**config.mk**
```make
export PLATFORM = asap7
export DESIGN_NAME = instr_fetch_unit
export DESIGN_NICKNAME = d
export VERILOG_FILES = /design/src/rtl/instr_fetch_unit.sv
export SDC_FILE = /design/constraint.sdc
export NUM_CORES = 1
export LEC_CHECK = 0
export BUFFER_PORTS_ARGS = -buffer_cell BUFx2_ASAP7_75t_R
export CORE_MARGIN = 3
export CORE_UTILIZATION = 60
export CORNER = TC
export CTS_CLUSTER_SIZE = 28
export DETAILED_ROUTE_END_ITERATION = 10
export PLACE_DENSITY = 0.82
export SYNTH_ARGS = -nofsm -noshare
export SYNTH_HDL_FRONTEND = slang
export SYNTH_SLANG_ARGS = --single-unit
```
**constraint.sdc**
```tcl
# times in ps, capacitances in fF
create_clock -name CLK -period 688 [get_ports CLK]
set_input_delay 68.8 -clock CLK [delete_from_list [all_inputs] [get_ports CLK]]
set_output_delay 68.8 -clock CLK [all_outputs]
set_load 1 [all_outputs]
```
**src/rtl/instr_fetch_unit.sv**
```systemverilog
// Fetch stage: issues word fetches over a req/ack memory port into a small
// prefetch FIFO and hands {instr, pc} pairs to decode; redirects flush it.
module instr_fetch_unit #(
    parameter int                    DATA_WIDTH = 32,
    parameter int                    FIFO_DEPTH = 4,
    parameter logic [DATA_WIDTH-1:0] RESET_PC   = '0
) (
    input  logic                  CLK,
    input  logic                  RST,
    output logic                  mem_req_o,
    output logic [DATA_WIDTH-1:0] mem_addr_o,
    input  logic                  mem_ack_i,
    input  logic [DATA_WIDTH-1:0] mem_rdata_i,
    input  logic                  redirect_i,
    input  logic [DATA_WIDTH-1:0] redirect_pc_i,
    output logic                  instr_valid_o,
    output logic [DATA_WIDTH-1:0] instr_o,
    output logic [DATA_WIDTH-1:0] instr_pc_o,
    input  logic                  instr_ready_i
);

    localparam int             PTR_W   = $clog2(FIFO_DEPTH);
    localparam int             CNT_W   = PTR_W + 1;
    localparam logic [CNT_W-1:0] DEPTH_C = CNT_W'(FIFO_DEPTH);

    typedef enum logic [1:0] {
        IDLE,
        REQ,
        DISCARD
    } state_t;

    state_t                r_state;
    logic                  r_req;
    logic [DATA_WIDTH-1:0] r_addr;
    logic [DATA_WIDTH-1:0] r_fetch_pc;

    logic [DATA_WIDTH-1:0] r_instr_mem [FIFO_DEPTH];
    logic [DATA_WIDTH-1:0] r_pc_mem    [FIFO_DEPTH];
    logic [PTR_W-1:0]      r_wptr;
    logic [PTR_W-1:0]      r_rptr;
    logic [CNT_W-1:0]      r_count;

    logic                  w_nonempty;
    logic                  w_ack;
    logic                  w_push;
    logic                  w_pop;
    logic [CNT_W-1:0]      w_count_next;
    logic [DATA_WIDTH-1:0] w_target;
    logic [DATA_WIDTH-1:0] w_pc_inc;
    logic                  w_unused_lsbs;

    assign w_nonempty    = (r_count != '0);
    assign w_ack         = r_req & mem_ack_i;
    // A redirect overrides both sides of the FIFO in the same cycle.
    assign w_push        = (r_state == REQ) & w_ack & ~redirect_i;
    assign w_pop         = w_nonempty & instr_ready_i & ~redirect_i;
    assign w_count_next  = r_count + CNT_W'(w_push) - CNT_W'(w_pop);
    assign w_target      = {redirect_pc_i[DATA_WIDTH-1:2], 2'b00};
    assign w_pc_inc      = r_fetch_pc + DATA_WIDTH'(4);
    assign w_unused_lsbs = ^redirect_pc_i[1:0];

    assign mem_req_o     = r_req;
    assign mem_addr_o    = r_addr;
    assign instr_valid_o = w_nonempty;
    assign instr_o       = w_nonempty ? r_instr_mem[r_rptr] : '0;
    assign instr_pc_o    = w_nonempty ? r_pc_mem[r_rptr]    : '0;

    // Request FSM; mem_addr_o always equals fetch_pc while in REQ.
    always_ff @(posedge CLK or posedge RST) begin
        if (RST) begin
            r_state    <= IDLE;
            r_req      <= 1'b0;
            r_addr     <= RESET_PC;
            r_fetch_pc <= RESET_PC;
        end else begin
            case (r_state)
                IDLE: begin
                    if (redirect_i) begin
                        r_state <= REQ;
                        r_req   <= 1'b1;
                        r_addr  <= w_target;
                    end else if (r_count < DEPTH_C) begin
                        r_state <= REQ;
                        r_req   <= 1'b1;
                        r_addr  <= r_fetch_pc;
                    end
                end
                REQ: begin
                    if (redirect_i) begin
                        if (w_ack) begin
                            r_addr <= w_target;
                        end else begin
                            r_state <= DISCARD;
                        end
                    end else if (w_ack) begin
                        if (w_count_next < DEPTH_C) begin
                            r_addr <= w_pc_inc;
                        end else begin
                            r_state <= IDLE;
                            r_req   <= 1'b0;
                        end
                    end
                end
                DISCARD: begin
                    if (w_ack) begin
                        r_state <= REQ;
                        r_addr  <= redirect_i ? w_target : r_fetch_pc;
                    end
                end
                default: begin
                    r_state <= IDLE;
                    r_req   <= 1'b0;
                end
            endcase

            if (redirect_i) begin
                r_fetch_pc <= w_target;
            end else if (w_push) begin
                r_fetch_pc <= w_pc_inc;
            end
        end
    end

    always_ff @(posedge CLK or posedge RST) begin
        if (RST) begin
            r_wptr  <= '0;
            r_rptr  <= '0;
            r_count <= '0;
        end else if (redirect_i) begin
            r_wptr  <= '0;
            r_rptr  <= '0;
            r_count <= '0;
        end else begin
            if (w_push) begin
                r_wptr <= r_wptr + PTR_W'(1);
            end
            if (w_pop) begin
                r_rptr <= r_rptr + PTR_W'(1);
            end
            r_count <= w_count_next;
        end
    end

    // Storage needs no reset: the outputs are gated by the count.
    always_ff @(posedge CLK) begin
        if (w_push) begin
            r_instr_mem[r_wptr] <= mem_rdata_i;
            r_pc_mem[r_wptr]    <= r_addr;
        end
    end

endmodule

```
==> After elaboration in Yosys (flattened, before gate mapping) <==
Memories as Yosys holds them, arrays and structs flattened.
Index checks and enable logic that the tools add are counted.
{ "word_totals": {"reg_bits": 74, "ramBits": 256, "inputBits": 69, "output_inout_bits": 98, "wordCells": 76, "mem_count": 2} }
{ "classes": {"n_addsub": 5, "n_lt_le_gt_ge": 2, "eq_ne": 11, "n_mux": 34, "bitwise": 7, "reduce_logical": 8} }
{ "memory_table": {"columns": ["memory", "words", "word_bits", "read_ports", "rd_ports_with_merged_regs", "wr", "line", "text"], "rows": [
  ["r_instr_mem", 4, 32, 1, 0, 1, "37", "logic [DATA_WIDTH-1:0] r_instr_mem [FIFO_DEPTH];"],
  ["r_pc_mem", 4, 32, 1, 0, 1, "38", "logic [DATA_WIDTH-1:0] r_pc_mem [FIFO_DEPTH];"]
]} }
{ "op_table": {"columns": ["op", "count"], "rows": [
  ["32-bit 2-to-1 mux", 12],
  ["32-bit one-hot mux with 3 select lines", 1],
  ["32-bit by 3-bit adder with 32-bit output (second input constant)", 1],
  ["2-bit 2-to-1 mux", 11],
  ["5-bit AND reduction", 3],
  ["3-bit != test (second input constant)", 4],
  ["2-bit != test (second input constant)", 4],
  ["1-bit 2-to-1 mux", 7],
  ["3-bit less-than comparator (second input constant)", 2],
  ["2-bit one-hot mux with 3 select lines", 1],
  ["3-bit nonzero test", 2],
  ["1-bit AND", 5],
  ["2-bit by 1-bit adder with 2-bit output (second input constant)", 2],
  ["2-bit nonzero test", 2],
  ["3-bit by 1-bit adder with 3-bit output", 1],
  ["3-bit 2-to-1 mux", 1],
  ["3-bit by 2-bit != test with 1-bit output (second input constant)", 1],
  ["1-bit one-hot mux with 3 select lines", 1],
  ["3-bit by 1-bit subtractor with 3-bit output", 1],
  ["2-bit by 1-bit == test with 1-bit output (second input constant)", 1],
  ["2-bit == test (second input constant)", 1],
  ["2-bit logical NOT", 1],
  ["1-bit NOT", 2]
]} }

==> Depth between registers and ports, before layout <==
Gate-level depths: netlist of the first run.
{ "logic_depth": {"ltp_word": 10, "depth_mapped": 15, "depth_no_buf": 12} }

==> Worst setup path after synthesis of the first run <==
Ideal clock, no wire load.
{ "synth_path": {"kind": "register to register", "startpoint": "register r_state[1]", "endpoint": "register r_addr[2], in the netlist mem_addr_o[2]", "setup_ps": 25.8, "arrival_ps": 537.5, "t_required_ps": 662.2, "slack_ps": 124.7, "stages_incl_launch_ff": 16, "path_buffers": 3, "synth_period_minus_slack_ps": 563.3, "cell_sequence": "DFFASRHQNx1 -> INVx1 -> OR5x1 -> BUFx2 -> BUFx2 -> NAND2x1 -> NOR2x1 -> OAI21x1 -> FAx1 -> XNOR2x2 -> XNOR2x2 -> OA21x2 -> OA21x2 -> BUFx2 -> OA211x2 -> AOI21x1"} }
{ "synth_via": {"elab_chain_len": 8, "word_cells_on_any_way": 15, "cone_classes": "2 x add/sub; 1 x order compare; 6 x eq/ne; 1 x mux; 2 x bitwise; 3 x reduce/logical"} }
{ "synth_lines": {"columns": ["element", "line", "text"], "rows": [
  ["start: declaration", "32", "state_t r_state;"],
  ["start signal: assignment", "71", "r_state <= IDLE;"],
  ["start signal: assignment", "79", "r_state <= REQ;"],
  ["start signal: assignment", "83", "r_state <= REQ;"],
  ["2-bit by 1-bit == test with 1-bit output", "55, 76", null],
  ["1-bit AND (2 in a row)", "55", "assign w_push = (r_state == REQ) & w_ack & ~redirect_i;"],
  ["3-bit by 1-bit adder with 3-bit output", "57", "assign w_count_next = r_count + CNT_W'(w_push) - CNT_W'(w_pop);"],
  ["3-bit by 1-bit subtractor with 3-bit output", "57", null],
  ["3-bit less-than comparator", "96", "if (w_count_next < DEPTH_C) begin"],
  ["3-bit by 2-bit != test with 1-bit output (no source line)", null, null],
  ["5-bit AND reduction (no source line)", null, null],
  ["end signal: assignment", "91", "r_addr <= w_target;"],
  ["end signal: assignment", "97", "r_addr <= w_pc_inc;"],
  ["end signal: assignment", "107", "r_addr <= redirect_i ? w_target : r_fetch_pc;"],
  ["end: declaration", "34", "logic [DATA_WIDTH-1:0] r_addr;"]
]} }
Parallel ways exist; a longest one is shown, timed or not.
A chain may end at the register's enable or synchronous reset.

==> Worst setup path in the final report of the first run <==
{ "layout_path": {"startpoint": "register r_rptr[1]", "endpoint": "output instr_pc_o[17]"} }
{ "layout_via": {"elab_chain_len": 2} }
{ "layout_lines": {"columns": ["element", "line", "text"], "rows": [
  ["start: declaration", "40", "logic [PTR_W-1:0] r_rptr;"],
  ["start signal: assignment", "138", "r_rptr <= r_rptr + PTR_W'(1);"],
  ["memory read 4 x 32 bit", null, null],
  ["32-bit 2-to-1 mux", "66", "assign instr_pc_o = w_nonempty ? r_pc_mem[r_rptr] : '0;"],
  ["end: declaration", "18", "output logic [DATA_WIDTH-1:0] instr_pc_o,"]
]} }
Every way passes these cells.

==> results of run 1 <==
## report_power, final
part	switching (mW)	leakage, nW	internal, mW	total [mW]
Combinational	0.253	154	0.353	0.606
Sequential	0.0206	69.1	0.554	0.574
Clock	0.199	12.6	0.256	0.456
## stage by stage
step	instances	setup WS (ps)
finish	2208	90.0
global route	2208	109
CTS	2202	129
detailed placement	2077	115
global placement	2077	121
floorplan	1888	125
## synth_stat cells, drive strengths merged (19+ instances only)
master       n
NAND2      288
DFFHQN     256
OA21       206
INV        176
OA211      148
AO21       142
BUF        141
AND2        86
NOR2        76
DFFASRHQN   74
XNOR2       44
OR3         38
OAI21       35
AOI21       20
OR4         19
## critical path, delay by kind of cell, from the launching register on
family,cells,cell delay [ps]
AOI/OAI and AO/OA,2,65
and+or+nand+nor,1,73
DFF,1,68
buffers and inverters,2,65
## sequential cells by signal, indices dropped and copies added (netlist names)
register,cells
r_instr_mem,128
r_pc_mem,128
mem_addr_o,32
r_fetch_pc,32
r_count,3
r_rptr,2
r_state,2
r_wptr,2
mem_req_o,1
## worst min-delay path by stage
stage	start	end	slack [ps]	depth (start not counted)
final	redirect_pc_i[29]	r_fetch_pc[29]	9	3
after floorplan	r_fetch_pc[0]	r_fetch_pc[0]	55	1
after detailed placement	r_fetch_pc[1]	r_fetch_pc[1]	57	1
after CTS	redirect_pc_i[23]	r_fetch_pc[23]	2	3
after global placement	r_fetch_pc[0]	r_fetch_pc[0]	57	1
after global routing	redirect_pc_i[9]	r_fetch_pc[9]	0.2	4
## layout make-up
cell class	instances	share of cell area, %
clock inverters	2	0.0444
inverters	176	2.94
repair buffers	249	7.15
tie cells	74	1.23
clock buffers	66	3.66
multi-input cells	1167	44.3
flip-flops and latches	330	39.1
well taps	144	1.60
## kinds of logic after synthesis
logic type | Yosys count | synth area share [%]
AO/OA/AOI/OAI | 565 | 25.0
XOR/XNOR | 51 | 3.47
adder cells (fa/ha/maj) | 1 | 0.0860
buffers and inverters | 317 | 7.67
flip-flops | 330 | 43.3
other | 1 | 0.0184
AND/OR/NAND/NOR | 550 | 20.5
## metal layers
layer / track usage (%) / wire length, µm / vias up
M7: 0 / 0 / -
M6: 0 / 0 / 0
M5: 1.81 / 152 / 0
M4: 3.13 / 605 / 150
M3: 17.2 / 2360 / 903
M2: 19.4 / 1780 / 8695
M1: - / - / 6368
## repair_timing
action	CTS	global route
hold buffers	57	6
endpoints found under the hold margin	154	6
setup buffers	0	0
==> impl_metrics.py, run 1 <==
metrics = {
    "grt": {
        "grt_pass1_wl_um": 7640,
        "grt_pass1_vias": 14700,
        "grt.total_usage_pct": 8.55,
        "grt_max_degree": 173,
        "grt_overflow": 0,
    },
    "critical_path": {
        "startpoint_type": "register",
        "startpoint": "r_rptr[1]",
        "cp.arrival_ps": 529,
        "slowest_delay_ps": 73,
        "worstSetupPathType": "reg -> out",
        "reg2regPathDepth": 13,
        "critPathRequiredTime_ps": 619,
        "reg2reg_setup_slack_ps": 127,
        "cp_slowest_cell": "NAND2x1",
        "reg2reg_to": "mem_addr_o[31]",
        "path_cells": "BUFx10, NAND2x1, OA211x2, OA21x2, BUFx2",
        "cp_max_fo": 172,
        "cp-endpoint": "instr_pc_o[17]",
        "critPathCaptureType": "output pin",
        "r2r_start": "r_state[1]",
    },
    "cts": {
        "cts_htree_levels": 2,
        "cts_tree": "done",
        "cts_buffer_depth": 3,
        "ctsRootBufferMaster": "BUFx4",
        "cts_buffers": 40,
        "cts.repair.resized": 0,
        "clkTransAtPathRegs_ps": 15,
        "clock_latency_ps": 100,
        "clock-sinks": 330,
    },
    "logic_synthesis": {
        "seq_area_frac_synth_pct": 43.3,
        "yosys-top-cells-area": "DFFHQNx1 31%, DFFASRHQNx1 12%, NAND2x1 11%",
        "syn-cell-area_um2": 237,
        "synth-main-ff-cell": "DFFHQNx1",
        "synth.largest_area_cell": "DFFHQNx1",
        "synth_async_sr_flop_share_pct": 22.4,
        "syn_area_per_cell_um2": 0.131,
        "synth_cells": 1815,
        "yosysUniqueCellTypes": 30,
        "synth_top_area_share_pct": 31.4,
        "yosys_warnings": 1,
        "synth_seq_cells": 330,
    },
    "job": {
        "drv_cap": 0,
    },
    "sta": {
        "slew_headroom_pct": -63.3,
        "worst_pin_slew_ps": 522,
        "period_minus_slack_ps": 598,
        "setup_tns_ps": 0,
        "hold_viol": 0,
        "period_share_pct": 86.9,
        "skew_ps": 7.13,
        "holdWs_ps": 8.60,
        "rsz0062_at_grt": "false",
        "timing.fmax_mhz": 1670,
        "setup_viol": 0,
        "slew_violations": 106,
    },
    "cells_and_area": {
        "area_growth_pct": 10.7,
        "antenna_cells": 0,
        "final_common_cell": "NAND2x1",
        "final_area_um2": 263,
        "seq_area_um2": 103,
        "fin_nets": 2108,
        "multiInputGateArea_um2": 116,
        "drive_above_1_share_pct": 39.9,
        "utilization_pct": 68.2,
        "nFillCells": 1970,
        "final_cell_mix": "288 x NAND2x1, 256 x DFFHQNx1, 236 x BUFx2",
    },
    "drt": {
        "antenna_left": 0,
        "drcViolationCount": 0,
        "num_vias": 16100,
        "routedWlPerCell_um": 2.22,
        "dr.pass1.iters": 4,
        "wl_um": 4890,
        "drtIter0Drc": 374,
        "viasPerCell": 7.30,
    },
    "floorplan": {
        "die_x_um": 25.9,
        "dieArea_um2": 670,
        "start_util_pct": 61.6,
        "core_area_um2": 385,
        "ioPinCount": 167,
        "rows": 72,
        "die_h_um": 25.9,
    },
    "power": {
        "pwr_density_cell_nw_per_um2": 6220,
        "ir_worst_vdd_uv": 3400,
        "p_leak_nw": 236,
        "p_total_mw": 1.64,
    },
    "run_status": {
        "violations": "slew limit",
        "status": "finished with violations",
    },
    "placed_design": {
        "dp_hpwl_um": 3160,
        "port_buffers": 164,
        "gp_congestion": 0.551,
        "placed_cell_area_um2": 248,
    },
    "hold_path": {
        "hold_class": "in -> reg",
    },
}
Note: power is estimated with default switching activity, not from simulation.
==> run 2: changes to the inputs <==
--- a/config.mk
+++ b/config.mk
@@ -6,12 +6,13 @@
 export NUM_CORES = 1
 export LEC_CHECK = 0
 export BUFFER_PORTS_ARGS = -buffer_cell BUFx2_ASAP7_75t_R
+export CORE_ASPECT_RATIO = 0.5
 export CORE_MARGIN = 3
 export CORE_UTILIZATION = 60
 export CORNER = TC
 export CTS_CLUSTER_SIZE = 28
 export DETAILED_ROUTE_END_ITERATION = 10
-export PLACE_DENSITY = 0.82
+export PLACE_DENSITY_LB_ADDON = 0.25
 export SYNTH_ARGS = -nofsm -noshare
 export SYNTH_HDL_FRONTEND = slang
 export SYNTH_SLANG_ARGS = --single-unit
==> run 2 against run 1 <==
The flow now finishes without violations. Fmax up 6.6%. Combinational power down 1%. Cell area down 2.9%. Count of clock-buffer cells in the layout fell by 39. Critical path type is now reg -> reg. Cell count down 5.1%. Sequential power barely moved. Total power decreased by 5.1%. Utilization is 2.2 points lower. Die area is 2.2% higher. Worst setup slack improved by 37 ps. Non-clock buffer count fell by 57. Global-route usage down 0.45 points.
==> impl_metrics.py, run 2 (synthesis results as in run 1) <==
metrics = {
    "sta": {
        "setup_ws_ps": 127,
        "period_minus_slack_ps": 561,
        "slew_violations": 0,
        "period_share_pct": 81.5,
        "skew_ps": 10.9,
        "slew_headroom_pct": 23.7,
        "rsz0062_at_grt": "false",
        "worst_pin_slew_ps": 244,
        "setup_tns_ps": 0,
        "hold_viol": 0,
        "timing.fmax_mhz": 1780,
        "setup_viol": 0,
        "holdWs_ps": 4.57,
    },
    "cts": {
        "cts_buffer_depth": 3,
        "ctsRootBufferMaster": "BUFx8",
        "cts_setup_buffers": 0,
        "cts_htree_levels": 1,
        "clock_latency_ps": 88,
        "cts_buffers": 17,
        "clkTransAtPathRegs_ps": 25,
        "cts_tree": "done",
        "clock-sinks": 330,
    },
    "placed_design": {
        "port_buffers": 164,
        "dp_cells": 2062,
        "placed_cell_area_um2": 248,
        "post-place-ws_ps": 115,
        "gp_congestion": 0.557,
        "dp_hpwl_um": 3140,
    },
    "drt": {
        "wl_um": 4770,
        "dr.pass1.iters": 4,
        "wl_m2_um": 1750,
        "routedWlPerCell_um": 2.27,
        "num_vias": 15600,
        "drtIter0Drc": 350,
        "highest_layer": "M5",
        "antenna_left": 0,
        "wl_m4_um": 447,
        "viasPerCell": 7.45,
        "wl_m3_um": 2320,
        "drcViolationCount": 0,
    },
    "floorplan": {
        "die_x_um": 34.1,
        "start_util_pct": 61.4,
        "ioPinCount": 167,
        "core_area_um2": 387,
        "die_h_um": 20.1,
        "rows": 51,
        "dieArea_um2": 685,
    },
    "job": {
        "drv_cap": 0,
    },
    "cells_and_area": {
        "seq_area_um2": 103,
        "area_growth_pct": 7.45,
        "final_common_cell": "NAND2x1",
        "final_cell_mix": "288 x NAND2x1, 256 x DFFHQNx1, 206 x OA21x2",
        "drive_above_1_share_pct": 37.0,
        "fin_cells": 2096,
        "final_area_um2": 255,
        "utilization_pct": 66.0,
        "multiInputGateArea_um2": 116,
        "fin_nets": 2028,
        "reg_top3": "r_instr_mem x128, r_pc_mem x128",
        "nFillCells": 2127,
        "antenna_cells": 0,
    },
    "critical_path": {
        "cp_slowest_cell": "DFFASRHQNx1",
        "cp_max_fo": 13,
        "crit_buf_inv": 1,
        "startpoint_type": "register",
        "critPathCaptureType": "register",
        "crit_family": "compound AO/OA/AOI/OAI gates",
        "slowest_delay_ps": 101,
        "worstSetupPathType": "reg -> reg",
        "critPathRequiredTime_ps": 754,
        "path_cells": "OR5x1, NAND2x1, NOR2x1, OAI21x1, FAx1, XNOR2x2, XNOR2x2, OA21x2, OAI21x1, BUFx3, AO221x1, OA21x2",
        "cp.arrival_ps": 627,
    },
    "hold_path": {
        "hold_class": "in -> reg",
    },
    "grt": {
        "grt.total_usage_pct": 8.11,
        "grt_overflow": 0,
        "grt_pass1_vias": 14000,
        "grt_max_degree": 91,
        "grt_pass1_wl_um": 7330,
    },
    "power": {
        "p_total_mw": 1.55,
        "ir_worst_vdd_uv": 4200,
        "p_leak_nw": 230,
        "pwr_density_cell_nw_per_um2": 6080,
    },
    "run_status": {
        "status": "finished, final reports clean",
    },
}
run 2: cell types whose count changed in the layout (fill, tap and decap cells not counted):
| cell | change |
|---|---|
| BUFx2 | -63 |
| BUFx8 | -34 |
| BUFx16f | +14 |
| BUFx4f | -10 |
| BUFx4 | -3 |
| BUFx10 | -2 |
| BUFx24 | +1 |
| BUFx6f | +1 |
| INVx1 | -1 |
| INVx6 | +1 |
run 2: final cells by class:
type | instances | area share, %
inverters | 176 | 3.03
tie cells | 74 | 1.27
flip-flops and latches | 330 | 40.3
multi-input cells | 1167 | 45.6
clock inverters | 2 | 0.0743
clock buffers | 27 | 2.49
well taps | 128 | 1.46
repair buffers | 192 | 5.76
run 2: worst register-to-register path, delay by kind of cell (launching register included):
kind	cells	stage delay, ps
xor gates and xnor gates	2	71
buffers and inverters	1	51
and+or+nand+nor	3	142
DFF	1	101
AOI/OAI and AO/OA	5	151
adders and majority gates	1	23
run 2: report_power, final:
group	total (mW)	switching [mW]	internal [mW]	leakage (nW)
combinational	0.599	0.249	0.350	151
clock	0.381	0.188	0.192	9.85
sequential	0.573	0.0213	0.551	69.1
run 2: path summary, 6_finish.rpt:
kind	startpoint	endpoint	slack [ps]	cells past startpoint
max reg2reg	r_state[0]	mem_addr_o[14]	127	12
min in group asynchronous	RST	mem_addr_o[6]	35	3
min reg2reg	mem_addr_o[6]	mem_addr_o[6]	58	1
max in group asynchronous	RST	r_wptr[0]	586	3
max	r_state[0]	mem_addr_o[14]	127	12
min	redirect_pc_i[15]	r_fetch_pc[15]	5	2
run 2: what timing repair did:
| action | 4_1_cts | 5_1_grt |
|---|---|---|
| endpoints found under the hold margin | 1 | 4 |
| hold buffers | 1 | 4 |
| resized for setup | 0 | 0 |
run 2: metal layers:
layer	up-vias	global-route usage (%)
M5	0	2.39
M2	8395	18.2
M3	850	16.9
M1	6193	-
M6	0	0
M4	181	1.67
M7	-	0
==> run 3: changes to the inputs <==
--- a/config.mk
+++ b/config.mk
@@ -5,6 +5,7 @@
 export SDC_FILE = /design/constraint.sdc
 export NUM_CORES = 1
 export LEC_CHECK = 0
+export ABC_AREA = 1
 export BUFFER_PORTS_ARGS = -buffer_cell BUFx2_ASAP7_75t_R
 export CORE_ASPECT_RATIO = 0.5
 export CORE_MARGIN = 3
==> constraint.sdc (replaced) <==
# times in ps, capacitances in fF
create_clock -name CLK -period 549 [get_ports CLK]
set_input_delay 54.9 -clock CLK [delete_from_list [all_inputs] [get_ports CLK]]
set_output_delay 54.9 -clock CLK [all_outputs]
set_load 1 [all_outputs]
==> run 3 against run 2 <==
Non-clock buffer count grew 28. Via count grew 6.9%. First-iteration DRC count shrank 2.9%. Critical path depth grew 5. Synthesized area grew 3.1%. Clock skew shrank 3.1 ps. Sequential power grew 100%. Critical path type unchanged. Cell area grew 3.0%. Critical endpoint is now mem_addr_o[12]. Die area grew 2.3%. Combinational power grew 120%. Clock power grew 24%. Global-route usage grew 0.40 points.
==> impl_metrics.py, run 3 <==
metrics = {
    "grt": {
        "grt_pass1_vias": 15000,
        "grt_max_degree": 131,
        "m2_usage_pct": 20.1,
        "grt_overflow": 0,
        "use_m4_pct": 2.04,
        "globalRoute.busiestLayer": "M2",
        "grt_pass1_wl_um": 7930,
        "grt.total_usage_pct": 8.50,
        "grtUsagem3_pct": 17.1,
    },
    "power": {
        "ir_worst_vdd_uv": 4040,
        "p_leak_nw": 227,
        "pwr_density_cell_nw_per_um2": 11400,
        "p_total_mw": 2.99,
    },
    "critical_path": {
        "cp.arrival_ps": 591,
        "critPathCaptureType": "register",
        "startpoint": "r_state[1]",
        "r2r_start": "r_state[1]",
        "critPathRequiredTime_ps": 615,
        "startpoint_type": "register",
        "worstSetupPathType": "reg -> reg",
        "cp_max_fo": 31,
    },
    "cts": {
        "clock-sinks": 330,
        "cts_htree_levels": 1,
        "cts_buffers": 17,
        "clkTransAtPathRegs_ps": 20,
        "clock_latency_ps": 86,
        "cts_setup_buffers": 0,
        "cts_buffer_depth": 3,
        "ctsRootBufferMaster": "BUFx8",
        "cts_tree": "done",
    },
    "drt": {
        "drcViolationCount": 0,
        "num_vias": 16700,
        "routedWlPerCell_um": 2.34,
        "antenna_left": 0,
        "viasPerCell": 7.68,
        "dr.pass1.iters": 4,
        "wl_um": 5080,
        "drtIter0Drc": 340,
    },
    "cells_and_area": {
        "fin_nets": 2109,
        "final_cell_mix": "333 x NAND2x1, 313 x AO21x1, 283 x OA21x2",
        "reg_top3": "r_instr_mem x128, r_pc_mem x128",
        "utilization_pct": 66.9,
        "antenna_cells": 0,
        "area_growth_pct": 7.38,
        "fin_cells": 2175,
        "final_common_cell": "NAND2x1",
        "drive_above_1_share_pct": 29.1,
    },
    "placed_design": {
        "post-place-ws_ps": 35.4,
        "port_buffers": 164,
        "dp_cells": 2115,
        "dp_hpwl_um": 3340,
        "gp_congestion": 0.549,
    },
    "run_status": {
        "status": "finished, final reports clean",
    },
    "floorplan": {
        "core_area_um2": 393,
        "rows": 51,
        "die_h_um": 20.3,
        "ioPinCount": 167,
        "dieArea_um2": 701,
        "die_x_um": 34.6,
        "start_util_pct": 62.3,
    },
    "logic_synthesis": {
        "yosys-top-cells-area": "DFFHQNx1 31%, NAND2x1 12%, OA21x2 12%",
        "syn_area_per_cell_um2": 0.131,
        "syn-cell-area_um2": 245,
        "yosys.cell_count.top_type": "NAND2x1",
        "synth_async_sr_flop_share_pct": 22.4,
        "synth-main-ff-cell": "DFFHQNx1",
        "synth_cells": 1865,
        "yosysUniqueCellTypes": 37,
        "synth_seq_cells": 330,
        "synth_top_area_share_pct": 30.5,
        "seq_area_frac_synth_pct": 42.0,
        "synth.largest_area_cell": "DFFHQNx1",
        "yosys_warnings": 1,
        "synth_common_cells": "333 x NAND2x1, 313 x AO21x1, 283 x OA21x2, 256 x DFFHQNx1, 97 x INVx1",
    },
    "hold_path": {
        "hold_start": "redirect_pc_i[6]",
        "hold_class": "in -> reg",
    },
    "sta": {
        "setup_viol": 0,
        "hold_viol": 0,
        "setup_tns_ps": 0,
        "timing.fmax_mhz": 1910,
        "worst_pin_slew_ps": 247,
        "rsz0062_at_grt": "false",
        "period_share_pct": 95.6,
        "skew_ps": 7.89,
        "setup_ws_ps": 24.1,
        "slew_violations": 0,
        "slew_headroom_pct": 22.8,
        "period_minus_slack_ps": 525,
    },
    "job": {
        "drv_cap": 0,
    },
}
run 3: kinds of logic (layout without fill, tap and decap cells):
kind of cell | after synthesis | in the layout | synth area share (%)
AO/OA/AOI/OAI | 753 | 753 | 30.6
XOR/XNOR | 6 | 6 | 0.399
AND/OR/NAND/NOR | 533 | 533 | 19.9
adder cells (fa/ha/maj) | 1 | 1 | 0.0834
flip-flops | 330 | 330 | 42.0
other | 1 | 74 | 0.0179
buffers and inverters | 241 | 350 | 7.03
run 3: area by class of cell:
| type | instances | area [µm²] |
|---|---|---|
| tie cells | 74 | 3.24 |
| well taps | 128 | 3.73 |
| repair buffers | 220 | 17.1 |
| flip-flops and latches | 330 | 103 |
| clock inverters | 5 | 0.671 |
| multi-input cells | 1293 | 125 |
| fillers | 2106 | 130 |
| clock buffers | 22 | 5.88 |
| inverters | 103 | 4.69 |
run 3: power by group:
part           switching, mW  internal [mW]  leakage (nW)
clock                  0.243          0.231          9.73
sequential             0.141           1.03          68.0
combinational          0.707          0.631           150
total                   1.09           1.89           227
run 3: path summary, 6_finish.rpt:
path                                  endpoint  slack (ps)  depth (start not counted)
worst min register to register   r_fetch_pc[1]          55                          1
worst max-delay path            mem_addr_o[12]          24                         17
max in group asynchronous       r_fetch_pc[13]         382                          3
min in group asynchronous        r_fetch_pc[6]          23                          2
worst min-delay path             r_fetch_pc[6]           6                          3
worst max register to register  mem_addr_o[12]          24                         17
run 3: metrics by stage:
| stage | hold slack [ps] | cell area, µm² |
|---|---|---|
| floorplan | 54.6 | 248 |
| global placement | 55.8 | 254 |
| detailed placement | 56.1 | 254 |
| CTS | 3.13 | 263 |
| global route | 2.74 | 263 |
| finish | 5.54 | 263 |
run 3: routing by layer:
| layer | vias up | part of all wire (%) | wire length, µm |
|---|---|---|---|
| M1 | 6466 | - | - |
| M7 | - | 0 | 0 |
| M5 | 0 | 4.6 | 233 |
| M2 | 9087 | 37 | 1870 |
| M4 | 174 | 11 | 538 |
| M3 | 975 | 48 | 2440 |
| M6 | 0 | 0 | 0 |
run 3: critical path: stages, from the launching register on:
cell	delay (ps)
DFFASRHQNx1	86
INVx2	20
NOR2x2	13
AND3x4	35
NOR2x1	14
AND2x2	27
AOI21x1	15
NOR2x1	18
INVx1	15
FAx1	22
INVx1	16
XOR2x2	32
NAND2x1	17
AOI21x1	30
NOR2x2	22
BUFx3	58
AND2x2	37
AO21x1	19
run 3: repair_timing:
item	CTS	global route
endpoints found under the setup margin	0	0
gates resized for setup	0	0
hold buffers	33	0
endpoints found under the hold margin	129	0
